--- src/rtl/h_gate_sequencer.sv ---
// Hadamard sequencer: sweeps every amplitude pair of a 2^NQ state-vector RAM for one target qubit.
// Optional macro HSEQ_ALL_QUBITS_EN: target==NQ runs a Walsh-Hadamard sweep over all qubits.
module h_gate_sequencer #(
    parameter int unsigned NQ = 3,
    parameter int unsigned AW = NQ,
    parameter int unsigned TW = $clog2(NQ + 1)
) (
    input  logic          i_clk,
    input  logic          i_rst,
    input  logic          i_start,
    input  logic [TW-1:0] i_target,
    output logic          o_busy,
    output logic          o_done,
    output logic          o_err,
    output logic          o_rd_en,
    output logic [AW-1:0] o_rd_addr,
    input  logic [31:0]   i_rd_data,
    output logic          o_wr_en,
    output logic [AW-1:0] o_wr_addr,
    output logic [31:0]   o_wr_data
);

    // Pair counter keeps at least one bit so NQ==1 still elaborates.
    localparam int unsigned KW = (NQ > 1) ? NQ - 1 : 1;
    localparam logic [KW-1:0] KLast = KW'((32'd1 << (NQ - 1)) - 32'd1);
    localparam logic [TW-1:0] TLast = TW'(NQ - 1);

    typedef enum logic [2:0] {
        StIdle,
        StRdA,
        StRdB,
        StCapB,
        StWr0,
        StWr1,
        StDone
    } state_e;

    state_e        r_state, w_state_d;
    logic [KW-1:0] r_k, w_k_d;
    logic [TW-1:0] r_tgt, w_tgt_d;
    logic          r_all, w_all_d;
    logic [31:0]   r_a, w_a_d;
    logic [31:0]   r_b, w_b_d;
    logic          r_err, w_err_d;

    logic          w_legal;
    logic          w_is_all;
    logic [AW-1:0] w_bit, w_lo_mask, w_kext, w_idx0, w_idx1;
    logic [16:0]   w_sum_re, w_sum_im, w_dif_re, w_dif_im;
    logic [31:0]   w_out0, w_out1;

`ifdef HSEQ_ALL_QUBITS_EN
    assign w_legal  = (32'(i_target) <= NQ);
    assign w_is_all = (32'(i_target) == NQ);
`else
    assign w_legal  = (32'(i_target) < NQ);
    assign w_is_all = 1'b0;
`endif

    // idx0 is k with a zero spliced in at bit position r_tgt.
    assign w_bit     = AW'(1) << r_tgt;
    assign w_lo_mask = w_bit - AW'(1);
    assign w_kext    = AW'(r_k);
    assign w_idx0    = ((w_kext & ~w_lo_mask) << 1) | (w_kext & w_lo_mask);
    assign w_idx1    = w_idx0 | w_bit;

    function automatic logic [15:0] h_scale(input logic signed [16:0] s);
        logic signed [32:0] p;
        p = 33'(s) * 33'sd23170;
        return 16'(p >>> 15);
    endfunction

    assign w_sum_re = {r_a[31], r_a[31:16]} + {r_b[31], r_b[31:16]};
    assign w_sum_im = {r_a[15], r_a[15:0]} + {r_b[15], r_b[15:0]};
    assign w_dif_re = {r_a[31], r_a[31:16]} - {r_b[31], r_b[31:16]};
    assign w_dif_im = {r_a[15], r_a[15:0]} - {r_b[15], r_b[15:0]};
    assign w_out0   = {h_scale(w_sum_re), h_scale(w_sum_im)};
    assign w_out1   = {h_scale(w_dif_re), h_scale(w_dif_im)};

    always_ff @(posedge i_clk or posedge i_rst) begin
        if (i_rst) begin
            r_state <= StIdle;
            r_k     <= '0;
            r_tgt   <= '0;
            r_all   <= 1'b0;
            r_a     <= '0;
            r_b     <= '0;
            r_err   <= 1'b0;
        end else begin
            r_state <= w_state_d;
            r_k     <= w_k_d;
            r_tgt   <= w_tgt_d;
            r_all   <= w_all_d;
            r_a     <= w_a_d;
            r_b     <= w_b_d;
            r_err   <= w_err_d;
        end
    end

    always_comb begin
        w_state_d = r_state;
        w_k_d     = r_k;
        w_tgt_d   = r_tgt;
        w_all_d   = r_all;
        w_a_d     = r_a;
        w_b_d     = r_b;
        w_err_d   = 1'b0;
        o_busy    = (r_state != StIdle);
        o_done    = 1'b0;
        o_rd_en   = 1'b0;
        o_rd_addr = '0;
        o_wr_en   = 1'b0;
        o_wr_addr = '0;
        o_wr_data = '0;
        unique case (r_state)
            StIdle: begin
                if (i_start) begin
                    if (w_legal) begin
                        w_state_d = StRdA;
                        w_k_d     = '0;
                        w_all_d   = w_is_all;
                        w_tgt_d   = w_is_all ? '0 : i_target;
                    end else begin
                        w_err_d = 1'b1;
                    end
                end
            end
            StRdA: begin
                o_rd_en   = 1'b1;
                o_rd_addr = w_idx0;
                w_state_d = StRdB;
            end
            StRdB: begin
                o_rd_en   = 1'b1;
                o_rd_addr = w_idx1;
                w_a_d     = i_rd_data;
                w_state_d = StCapB;
            end
            StCapB: begin
                w_b_d     = i_rd_data;
                w_state_d = StWr0;
            end
            StWr0: begin
                o_wr_en   = 1'b1;
                o_wr_addr = w_idx0;
                o_wr_data = w_out0;
                w_state_d = StWr1;
            end
            StWr1: begin
                o_wr_en   = 1'b1;
                o_wr_addr = w_idx1;
                o_wr_data = w_out1;
                if (r_k == KLast) begin
                    // All-qubit mode chains straight into the next qubit's sweep.
                    if (r_all && (r_tgt != TLast)) begin
                        w_tgt_d   = r_tgt + TW'(1);
                        w_k_d     = '0;
                        w_state_d = StRdA;
                    end else begin
                        w_state_d = StDone;
                    end
                end else begin
                    w_k_d     = r_k + KW'(1);
                    w_state_d = StRdA;
                end
            end
            StDone: begin
                o_done    = 1'b1;
                w_state_d = StIdle;
            end
            default: w_state_d = StIdle;
        endcase
    end

    assign o_err = r_err;

endmodule

--- config.mk ---
export PLATFORM = ihp-sg13g2
export DESIGN_NAME = h_gate_sequencer
export DESIGN_NICKNAME = d
export VERILOG_FILES = /design/src/rtl/h_gate_sequencer.sv
export SDC_FILE = /design/constraint.sdc
export NUM_CORES = 1
export LEC_CHECK = 0
export ABC_AREA = 1
export BUFFER_PORTS_ARGS = -buffer_cell sg13g2_buf_2
export CORE_ASPECT_RATIO = 0.5
export CORE_UTILIZATION = 32
export CTS_CLUSTER_DIAMETER = 120
export DETAILED_ROUTE_END_ITERATION = 8
export HOLD_SLACK_MARGIN = 0.02
export PLACE_DENSITY = 0.51
export SETUP_SLACK_MARGIN = 0.4
export SYNTH_ARGS = -nofsm -noshare
export SYNTH_HDL_FRONTEND = slang
export SYNTH_SLANG_ARGS = --single-unit
--- constraint.sdc ---
create_clock -name i_clk -period 6.25 [get_ports i_clk]
set_input_delay 1.25 -clock i_clk [delete_from_list [all_inputs] [get_ports i_clk]]
set_output_delay 1.25 -clock i_clk [all_outputs]
set_load 0.02 [all_outputs]
# Word-level counts from Yosys, hierarchy flattened
# Index checks and enable logic that the tools add are counted.
# word_totals
ff_bits,72
inputBits,37
word_cells,63
out_inout_bits,43
# op_classes
eq_ne,11
n_mux,20
add_sub_neg,6
mul,4
bitwise,6
n_reduce_logical,8
shift,1
magnitude_cmp,1
# ops
cell,n
17-bit by 15-bit multiplier with 30-bit output (second input constant),4
32-bit case mux with 2 select lines,1
16-bit by 16-bit adder with 17-bit output,2
16-bit by 16-bit subtractor with 17-bit output,2
3-bit case mux with 6 select lines,1
2-bit two-way mux,6
3-bit case mux with 2 select lines,2
3-bit equality test (second input constant),3
3-bit two-way mux,3
2-bit inequality test (second input constant),4
3-bit by 2-bit equality test with 1-bit output (second input constant),2
1-bit two-way mux,6
3-bit bitwise OR,2
5-bit AND reduction,1
2-bit case mux with 2 select lines,1
4-bit AND reduction,1
2-bit OR reduction,2
2-bit by 3-bit bitwise AND with 3-bit output,1
3-bit by 1-bit equality test with 1-bit output (second input constant),1
3-bit zero test,1
3-bit nonzero test,1
1-bit by 2-bit << shifter with 3-bit output (first input constant),1
3-bit by 1-bit subtractor with 3-bit output (second input constant),1
2-bit by 1-bit adder with 2-bit output (second input constant),1
other kinds (7),7

# Logic depth before layout (Yosys ltp)
# Gate-level depths: netlist (run 1).
# logic_depth
depth_word,7
depth_mapped,63
depth_no_buf,62

# Worst setup path after synthesis (run 1)
# OpenSTA, ideal clock, no wires.
# synth_timing
path_type,reg-to-output
from,register r_a[17]
to,output o_wr_data[30]
setup_slack_ps,1241
path_stages_with_launch,54
n_path_buf,5
t_required_ps,5000
t_arrival_ps,3759
path_cell_list,dfrbpq_1 > buf_8 > xor2_1 > nand2_2 > o21ai_1 > nand2_2 > nand2_2 > nand2_2 > and2_2 > nand2_2 > nand3_1 > nand2_2 > nand2_1 > nand3_1 > nand2_2 > o21ai_1 > nand3_1 > nand2b_2 > (+18 left out) > nand2_2 > xnor2_1 > xnor2_1 > nand2b_1 > buf_8 > nand3_1 > buf_2 > nand2_2 > nor2_2 > nand3_1 > nand2_2 > nand2_2 > nand2_2 > nand2_2 > nand2_2 > nand2_2 > nand3_1 > nand2_2
# synth_via
elab_chain_cells,3
word_cells_on_any_way,5
cone_classes,add/sub (2); mul (2); mux (1)
# synth_rtl
item,line,text
"start, declared",42,"logic [31:0] r_a, w_a_d;"
"start signal, assigned",94,r_a <= w_a_d;
16-bit by 16-bit subtractor with 17-bit output or 16-bit by 16-bit adder with 17-bit output (tied branches),"75, 73",
17-bit by 15-bit multiplier with 30-bit output,69,p = 33'(s) * 33'sd23170;
32-bit case mux with 2 select lines (*),115,unique case (r_state)
"end, declared",20,output logic [31:0] o_wr_data
# Mark *: on every way between the ends. The rest lies on a longest branch, timed or not.

# Worst setup path after layout (run 1)
# layout_timing
from,register r_b[1]
to,output o_wr_data[15]
# layout_via
elab_chain_cells,3
word_cells_on_any_way,5
cone_classes,add/sub (2); mul (2); mux (1)
# layout_rtl
item,line,text
"start, declared",43,"logic [31:0] r_b, w_b_d;"
"start signal, assigned",95,r_b <= w_b_d;
16-bit by 16-bit subtractor with 17-bit output or 16-bit by 16-bit adder with 17-bit output (tied branches),"76, 74",
17-bit by 15-bit multiplier with 30-bit output,69,
32-bit case mux with 2 select lines (*),115,
# Marks and branches as above.

==> parameters.txt, run 1 <==
Parameter                              Value

Run status
  Status    finished with violations
  Violated checks    fanout limit

Critical path
  Startpoint types    flop
  CP Capture Type    primary output
  Max incr delay on CP    200 ps
  Data required time of the critical path    5000 ps
  Worst-path cell with the longest stage delay    dfrbpq_2
  Beginning of the critical path    r_b[1]
  Critical Setup Path Class    reg -> out
  Cell type with the highest occurrence count on the critical path    nand2_2
  Depth of the most critical reg-to-reg path    7
  Peak fanout along the critical path    5
  Reg2Reg Launch Point    r_state[0]
  Data arrival time of the worst path    4550 ps
  Register-to-register path setup slack    4460 ps

STA
  Minimum clock period    5800 ps
  Max Clock Freq    173 MHz
  Hold violation count in the final report    0
  Portion of the clock cycle consumed by the worst path in the final layout    92.7%
  Finish-stage setup viols    0
  Worst-margin pin slew    723 ps
  Unrepaired setup endpoints after global routing    yes
  Setup TNS    0 ps
  Relative max-transition margin    71.2%
  Clock skew after layout    3.91 ps
  Pins over their fanout limit    1
  Post-route setup slack    454 ps
  Final max-slew violation count    0

Clocking
  Clock root buffer master    buf_16
  TritonCTS clock tree    done
  Latest clock arrival within the worst-skew pair    220 ps
  Total CTS buffers    17
  Clock Sinks    72
  CTS max path bufs    2
  Clock transition at the registers of the reported paths    20 ps
  Htree depth    4

Global route
  Global-route usage over all layers    6.91%
  Largest net degree at the start of global routing    17
  Global route overflow    0
  Wire length of the first global-routing pass    144000 um
  Number of antenna violations at the first check in global routing    0
  Vias in the first global route    24200

Place
  Count of port buffers added during placement    79
  Half-perimeter wire length after detailed placement    78200 um
  Placer's final routability congestion estimate    0.438
  Placement-stage worst setup slack    351 ps
  Total placed instance area    42700 um^2

Logic synthesis
  Post-synth cell types    39
  Synth Area per Inst    9.83 um^2
  Register bit total from synthesis    72
  Yosys warns    1
  Xor and xnor area share after synthesis    18.0%
  Gate count after technology mapping    4444
  Post-synthesis simple-gate area fraction    50.1%
  Sequential area share after synthesis    8.08%
  Mux share of post-synthesis cell area    1.08%
  Top post-synthesis cells by area    nand2_1 (16%), xnor2_1 (14%), nand3_1 (9.3%)
  Dominant cell type by area after synthesis    nand2_1
  Fraction of post-synthesis cell area in the top cell type by area    16.4%
  Post-synthesis net count    4481
  Share of the synthesized area in compound gates (AO/OA/AOI/OAI)    8.88%
  Post-synth design cell area    43700 um^2
  Dominant combinational cell family by area after synthesis    simple AND/OR/NAND/NOR gates

Die
  Initial Utilization    32.6%
  Std-Cell Core Area    134000 um^2
  Row Count    68
  Width of the chip    557 um
  Total die area    165000 um^2
  I/O pins    80
  Floorplan die height    296 um
  # Taps    0

Cells and area
  Ant diodes    0
  Most common cell after layout, fill and taps aside    nand2_1
  Summed area of non-filler cells in the final layout    47700 um^2
  Total number of nets in the final design    4860
  Synth-to-layout area growth    9.15%
  Share of final-layout standard cells stronger than drive strength 1    17.3%
  Most used cells in the layout excluding fill and tap cells    nand2_1 (851), inv_1 (582), nand3_1 (448)

Detailed routing
  Post-DRT Antenna Nets    0
  Detail-routed via count per cell    5.43
  Metal4 wire len    2310 um
  Number of DRC markers after the initial detailed-route iteration    1201
  Detailed-route wire length    94400 um
  Topmost layer with routed signal wires    Metal5
  Routed length per placed instance    19.5 um
  Detail Route Metal3 WL    37300 um
  Via count of the routed design    26200
  First-pass detailed-route iteration total    5
  Final routed DRC violation total    0
  Routed Metal2 length    54700 um

Worst hold path
  Hold Path Cell Cnt    2
  HP Start    r_b[27]
  Worst hold-check path type    reg -> reg

Job
  Number of maximum-capacitance violations    0
[worst paths after layout]
kind                                  to
max in group asynchronous        r_a[30]
setup / recovery           o_wr_data[15]
min in group asynchronous     r_state[1]
hold reg to reg                  r_b[27]
hold / removal                   r_b[27]
setup reg to reg                 r_a[30]
[per-layer routing]
layer | vias up | track usage (%)
Metal1 | 14400 | -
Metal2 | 11400 | 17.7
Metal3 | 401 | 10.6
Metal4 | 4 | 0.0275
Metal5 | - | 0
[synth_stat cells]
cell,count
a21oi_2,10
a21oi_1,268
nand2b_2,28
buf_2,35
a221oi_1,1
nand2_2,310
xor2_1,122
buf_1,56
a21o_1,17
buf_8,44
and2_1,85
dfrbpq_1,72
nor2b_2,7
inv_1,588
xnor2_1,420
nand4_1,9
nor4_1,2
inv_8,6
inv_16,1
nor2_1,412
buf_16,5
nor3_2,1
buf_4,26
nand2b_1,146
o21ai_1,106
nand3_1,448
inv_4,12
or2_1,17
mux2_1,26
nand2_1,985
a22oi_1,10
nor3_1,10
nor2_2,18
nand3b_1,29
or3_1,2
nor2b_1,79
and2_2,2
inv_2,28
and3_1,1
[metrics by stage]
stage,hold WS [ps],utilization (%),instances
after floorplan,278,-,4444
after CTS,318,32.9,4530
after global routing,338,35.5,4829
after global placement,307,31.9,4453
after detailed placement,309,31.9,4453
final,315,35.5,4829
[flip-flops by register name, summed over array words and instances, names as in the netlist]
signal / count
r_b: 32
r_tgt: 2
r_a: 32
o_err: 1
r_state: 3
r_k: 2
[critical path: cells and delay by family (launching register included)]
kind                   cells  cell delay (ps)
XOR/XNOR                  10             1530
AND/OR/NAND/NOR           25             1910
AO/OA/AOI/OAI              4              410
buffers and inverters      3              290
flip-flops                 1              200
[cell type report]
class | instances | area (um^2)
inverter | 635 | 3710
multi-input combinational | 3571 | 35000
clock inverter | 8 | 43.5
sequential | 72 | 3540
clock buffer | 17 | 771
timing repair buffer | 526 | 4630
fill | 9351 | 86400
[kinds of logic after synthesis]
| kind of cell | count (synthesis) |
|---|---|
| flops | 72 |
| simple gates | 2591 |
| mux | 26 |
| buf+inv | 801 |
| compound gates | 412 |
| xor+xnor | 542 |
[timing repair]
action | 4_1_cts | 5_1_grt
gates resized for setup | 22 | 282
hold buffers | 0 | 0
pin swaps | 23 | 283
setup buffers | 52 | 299
cloned | 0 | 0
setup endpoints to repair | 14 | 24
Power of run 1 is left out: the tool's default activity adds up to more than one toggle a clock period on the data nets, which glitch-free logic cannot reach.
==> run 2, diff against run 1 <==
--- a/config.mk
+++ b/config.mk
@@ -14,4 +14,5 @@
 export HOLD_SLACK_MARGIN = 0.02
 export PLACE_DENSITY = 0.51
+export RECOVER_POWER = 25
 export SETUP_SLACK_MARGIN = 0.4
 export SYNTH_ARGS = -nofsm -noshare
==> constraint.sdc (replaced) <==
create_clock -name i_clk -period 6.25 [get_ports i_clk]
set_input_delay 1.25 -clock i_clk [delete_from_list [all_inputs] [get_ports i_clk]]
set_output_delay 1.25 -clock i_clk [all_outputs]
set_load 0.1 [all_outputs]
==> parameters.txt, run 2 (synthesized netlist as in run 1, its figures left out) <==
Parameter                              Value

Place
  Count of port buffers added during placement    79
  Placer's final routability congestion estimate    0.441
  Half-perimeter wire length after detailed placement    78300 um
  Number of placed cells counting well taps    4459
  Total placed instance area    42800 um^2

Clocking
  Htree depth    4
  Total CTS buffers    17
  Clock transition at the registers of the reported paths    20 ps
  TritonCTS clock tree    done
  Clock root buffer master    buf_16
  Clock Sinks    72
  Latest clock arrival within the worst-skew pair    220 ps
  CTS max path bufs    2

Die
  # Taps    0
  Initial Utilization    32.6%
  Total die area    165000 um^2
  Width of the chip    557 um
  I/O pins    80
  Row Count    68
  Std-Cell Core Area    134000 um^2
  Floorplan die height    296 um

Critical path
  Max incr delay on CP    250 ps
  Buffers and inverters on the worst path    8
  Cell type with the highest occurrence count on the critical path    nand2_2
  Peak fanout along the critical path    4
  Startpoint types    flop
  Cell family with most CP delay    simple AND/OR/NAND/NOR gates
  Data required time of the critical path    5000 ps
  CP Capture Type    primary output
  Data arrival time of the worst path    4550 ps
  Critical Setup Path Class    reg -> out
  Worst-path cell with the longest stage delay    nand3_1

STA
  Portion of the clock cycle consumed by the worst path in the final layout    92.8%
  Hold violation count in the final report    0
  Finish-stage setup viols    0
  Worst-margin pin slew    753 ps
  Pins over their fanout limit    1
  Clock skew after layout    6.93 ps
  Relative max-transition margin    70.0%
  Unrepaired setup endpoints after global routing    yes
  Minimum clock period    5800 ps
  Max Clock Freq    172 MHz
  Final max-slew violation count    0

Detailed routing
  First-pass detailed-route iteration total    5
  Detail-routed via count per cell    5.41
  Number of DRC markers after the initial detailed-route iteration    1100
  Post-DRT Antenna Nets    0
  Routed length per placed instance    19.4 um
  Final routed DRC violation total    0
  Detailed-route wire length    92900 um
  Via count of the routed design    25900

Cells and area
  Biggest registers after layout    r_a: 32 flops, r_b: 32 flops, r_state: 3 flops
  Synth-to-layout area growth    7.94%
  Summed area of non-filler cells in the final layout    47100 um^2
  Total number of nets in the final design    4821
  Share of final-layout standard cells stronger than drive strength 1    15.6%
  Most used cells in the layout excluding fill and tap cells    nand2_1 (878), inv_1 (586), nand3_1 (448)
  Ant diodes    0
  Post-route insts no fill    4790
  Most common cell after layout, fill and taps aside    nand2_1

Global route
  Most Crowded Layer GR    Metal2
  Global route overflow    0
  Global-route usage over all layers    7.00%
  Wire length of the first global-routing pass    147000 um
  Fraction of Metal3 tracks used by global routing    10.7%
  Routing usage on Metal4    0.0600%
  Largest net degree at the start of global routing    17
  Vias in the first global route    24500
  Number of antenna violations at the first check in global routing    0
  GR Util Metal2    18.0%

Job
  Number of maximum-capacitance violations    0

Run status
  Status    finished with violations
  Violated checks    fanout limit

Worst hold path
  Worst hold-check path type    reg -> reg
[run 2: cell types whose count changed in the layout (fill, tap and decap cells not counted), sizes merged]
cell  previous run  this run
buf            543       504
[run 2: metal layers]
layer | share of wire [%] | wire [um] | vias to the layer above
Metal4 | 2.4 | 2220 | 2
Metal2 | 58 | 53500 | 11200
Metal3 | 40 | 37200 | 402
Metal5 | 0.0032 | 3 | -
Metal1 | - | - | 14300
[run 2: worst min-delay path: cells and delay by family (launching register included)]
kind	cells	cell delay, ps
AO/OA/AOI/OAI	1	60
buffers and inverters	1	50
flip-flops	1	170
[run 2: layout make-up]
class,count,area (um^2)
Timing Repair Buffer,487,4340
Multi-Input combinational cell,3571,34700
Inverter,635,3700
Fill cell,9389,87000
Clock buffer,17,771
Clock inverter,8,43.5
Sequential cell,72,3540
[run 2: final timing paths]
kind	slack [ps]	start	to	depth (start not counted)
max in group asynchronous	4010	i_rst	r_a[31]	5
hold / removal	320	r_b[25]	r_b[25]	2
min in group asynchronous	1430	i_rst	r_state[1]	2
hold reg to reg	320	r_b[25]	r_b[25]	2
setup reg to reg	4560	r_state[0]	r_a[25]	8
setup / recovery	450	r_b[1]	o_wr_data[14]	40
[run 2: repair_timing]
action | CTS | global route
pin swaps | 39 | 207
resized for setup | 46 | 219
hold buffers | 0 | 0
setup endpoints to repair | 22 | 26
cloned | 0 | 0
setup buffers | 76 | 230
[run 2: through the flow]
stage	hold slack [ps]	TNS [ps]	setup WS, ps	util [%]
2_1_floorplan	278	0	696	-
3_3_place_gp	305	0	84.4	31.9
3_5_place_dp	306	0	42.8	31.9
4_1_cts	314	0	401	33.2
5_1_grt	335	-52.9	-42.9	35.2
6_report	317	0	452	35.2
Power of run 2 is left out for the same reason.
==> run 3, diff against run 2 <==
Settings changed: PLACE_DENSITY 0.51 to 0.54.
==> parameters.txt, run 3 (synthesized netlist as in run 1, its figures left out) <==
Parameter                              Value

Critical path
  Depth of the most critical reg-to-reg path    6
  Peak fanout along the critical path    4
  Data required time of the critical path    5000 ps
  Data arrival time of the worst path    4590 ps
  Startpoint types    flop
  Worst-path cell with the longest stage delay    dfrbpq_2
  Cell type with the highest occurrence count on the critical path    nand2_2
  Critical Setup Path Class    reg -> out
  Max incr delay on CP    190 ps
  CP Capture Type    primary output

Global route
  Wire length of the first global-routing pass    146000 um
  Global route overflow    0
  Number of antenna violations at the first check in global routing    1
  Vias in the first global route    24300
  Global-route usage over all layers    6.96%
  Largest net degree at the start of global routing    17

Clocking
  TritonCTS clock tree    done
  CTS max path bufs    2
  Clock root buffer master    buf_16
  Number of buffers added to fix hold violations after cts    0
  Total CTS buffers    17
  Htree depth    4
  Latest clock arrival within the worst-skew pair    220 ps
  Clock Sinks    72
  Clock transition at the registers of the reported paths    20 ps

Die
  Floorplan die height    296 um
  Std-Cell Core Area    134000 um^2
  Total die area    165000 um^2
  Row Count    68
  # Taps    0
  Initial Utilization    32.6%
  Width of the chip    557 um
  I/O pins    80

Place
  Count of port buffers added during placement    79
  Placement-stage worst setup slack    181 ps
  Half-perimeter wire length after detailed placement    78200 um
  Total placed instance area    42700 um^2
  Placer's final routability congestion estimate    0.446

Job
  Number of maximum-capacitance violations    0

STA
  Relative max-transition margin    75.0%
  Clock skew after layout    8.04 ps
  Pins over their fanout limit    1
  Post-route setup slack    414 ps
  Worst-case hold slack    309 ps
  Worst-margin pin slew    627 ps
  Unrepaired setup endpoints after global routing    yes
  Portion of the clock cycle consumed by the worst path in the final layout    93.4%
  Finish-stage setup viols    0
  Minimum clock period    5840 ps
  Final max-slew violation count    0
  Setup TNS    0 ps
  Max Clock Freq    171 MHz
  Hold violation count in the final report    0

Detailed routing
  Detailed-route wire length    92900 um
  Detail-routed via count per cell    5.47
  Routed length per placed instance    19.5 um
  Number of DRC markers after the initial detailed-route iteration    1202
  First-pass detailed-route iteration total    5
  Post-DRT Antenna Nets    0
  Final routed DRC violation total    0
  Via count of the routed design    26000

Worst hold path
  Hold Path Cell Cnt    2
  Worst hold-check path type    reg -> reg

Run status
  Status    finished with violations
  Violated checks    fanout limit

Cells and area
  Biggest registers after layout    r_a: 32 flops, r_b: 32 flops, r_state: 3 flops
  Synth-to-layout area growth    7.61%
  Most used cells in the layout excluding fill and tap cells    nand2_1 (897), inv_1 (584), nand3_1 (448)
  Ant diodes    0
  Summed area of non-filler cells in the final layout    47000 um^2
  Most common cell after layout, fill and taps aside    nand2_1
  Total number of nets in the final design    4793
  Share of final-layout standard cells stronger than drive strength 1    15.2%
run 3: cell count changes in the layout (fill, tap and decap cells not counted), moves of 3 or more:
cell | previous run | this run
a21oi_1 | 249 | 244
nand2_1 | 878 | 897
buf_8 | 34 | 43
nor2_2 | 42 | 33
nand2_2 | 417 | 398
buf_2 | 74 | 69
a21oi_2 | 29 | 34
nand2b_2 | 37 | 31
buf_4 | 16 | 19
nor2_1 | 388 | 397
nand2b_1 | 137 | 143
buf_1 | 363 | 328
run 3: layout make-up:
type,instances,area [um^2]
flip-flops and latches,72,3540
fillers,9394,87100
clock buffers,17,771
inverters,635,3700
repair buffers,459,4300
multi-input cells,3571,34600
clock inverters,8,43.5
run 3: layer usage:
metal	part of all wire, %	vias to the layer above	GRT usage (%)	wire (um)
Metal5	0	-	0	0
Metal4	3.5	0	0.105	3240
Metal3	38	482	9.94	35300
Metal2	59	11300	18.6	54400
Metal1	-	14300	-	-
run 3: timing repair:
action,CTS,global route
pin swaps,32,212
gates cloned,0,0
gates resized for setup,45,202
setup buffers,53,228
endpoints found under the setup margin,20,26
run 3: worst max-delay path, delay by kind of cell (launching register included):
| kind | cells | cell delay [ps] |
|---|---|---|
| buffers and inverters | 5 | 420 |
| xor gates and xnor gates | 9 | 1270 |
| AOI/OAI and AO/OA | 2 | 260 |
| DFF | 1 | 190 |
| and+or+nand+nor | 34 | 2230 |
run 3: path summary, 6_finish.rpt:
check	from	endpoint	slack, ps
worst max-delay path	r_b[1]	o_wr_data[15]	410
worst min-delay path	r_b[17]	r_b[17]	310
worst max register to register	r_state[0]	r_a[6]	4560
worst min register to register	r_b[17]	r_b[17]	310
max in group asynchronous	i_rst	r_a[28]	3910
min in group asynchronous	i_rst	r_b[8]	1470
run 3: metrics by stage:
stage                     util (%)  cells
after floorplan                  -   4444
after global placement        31.9   4456
after detailed placement      31.9   4456
after CTS                     33.0   4534
after global routing          35.0   4762
final                         35.0   4762
Power of run 3 is left out for the same reason.
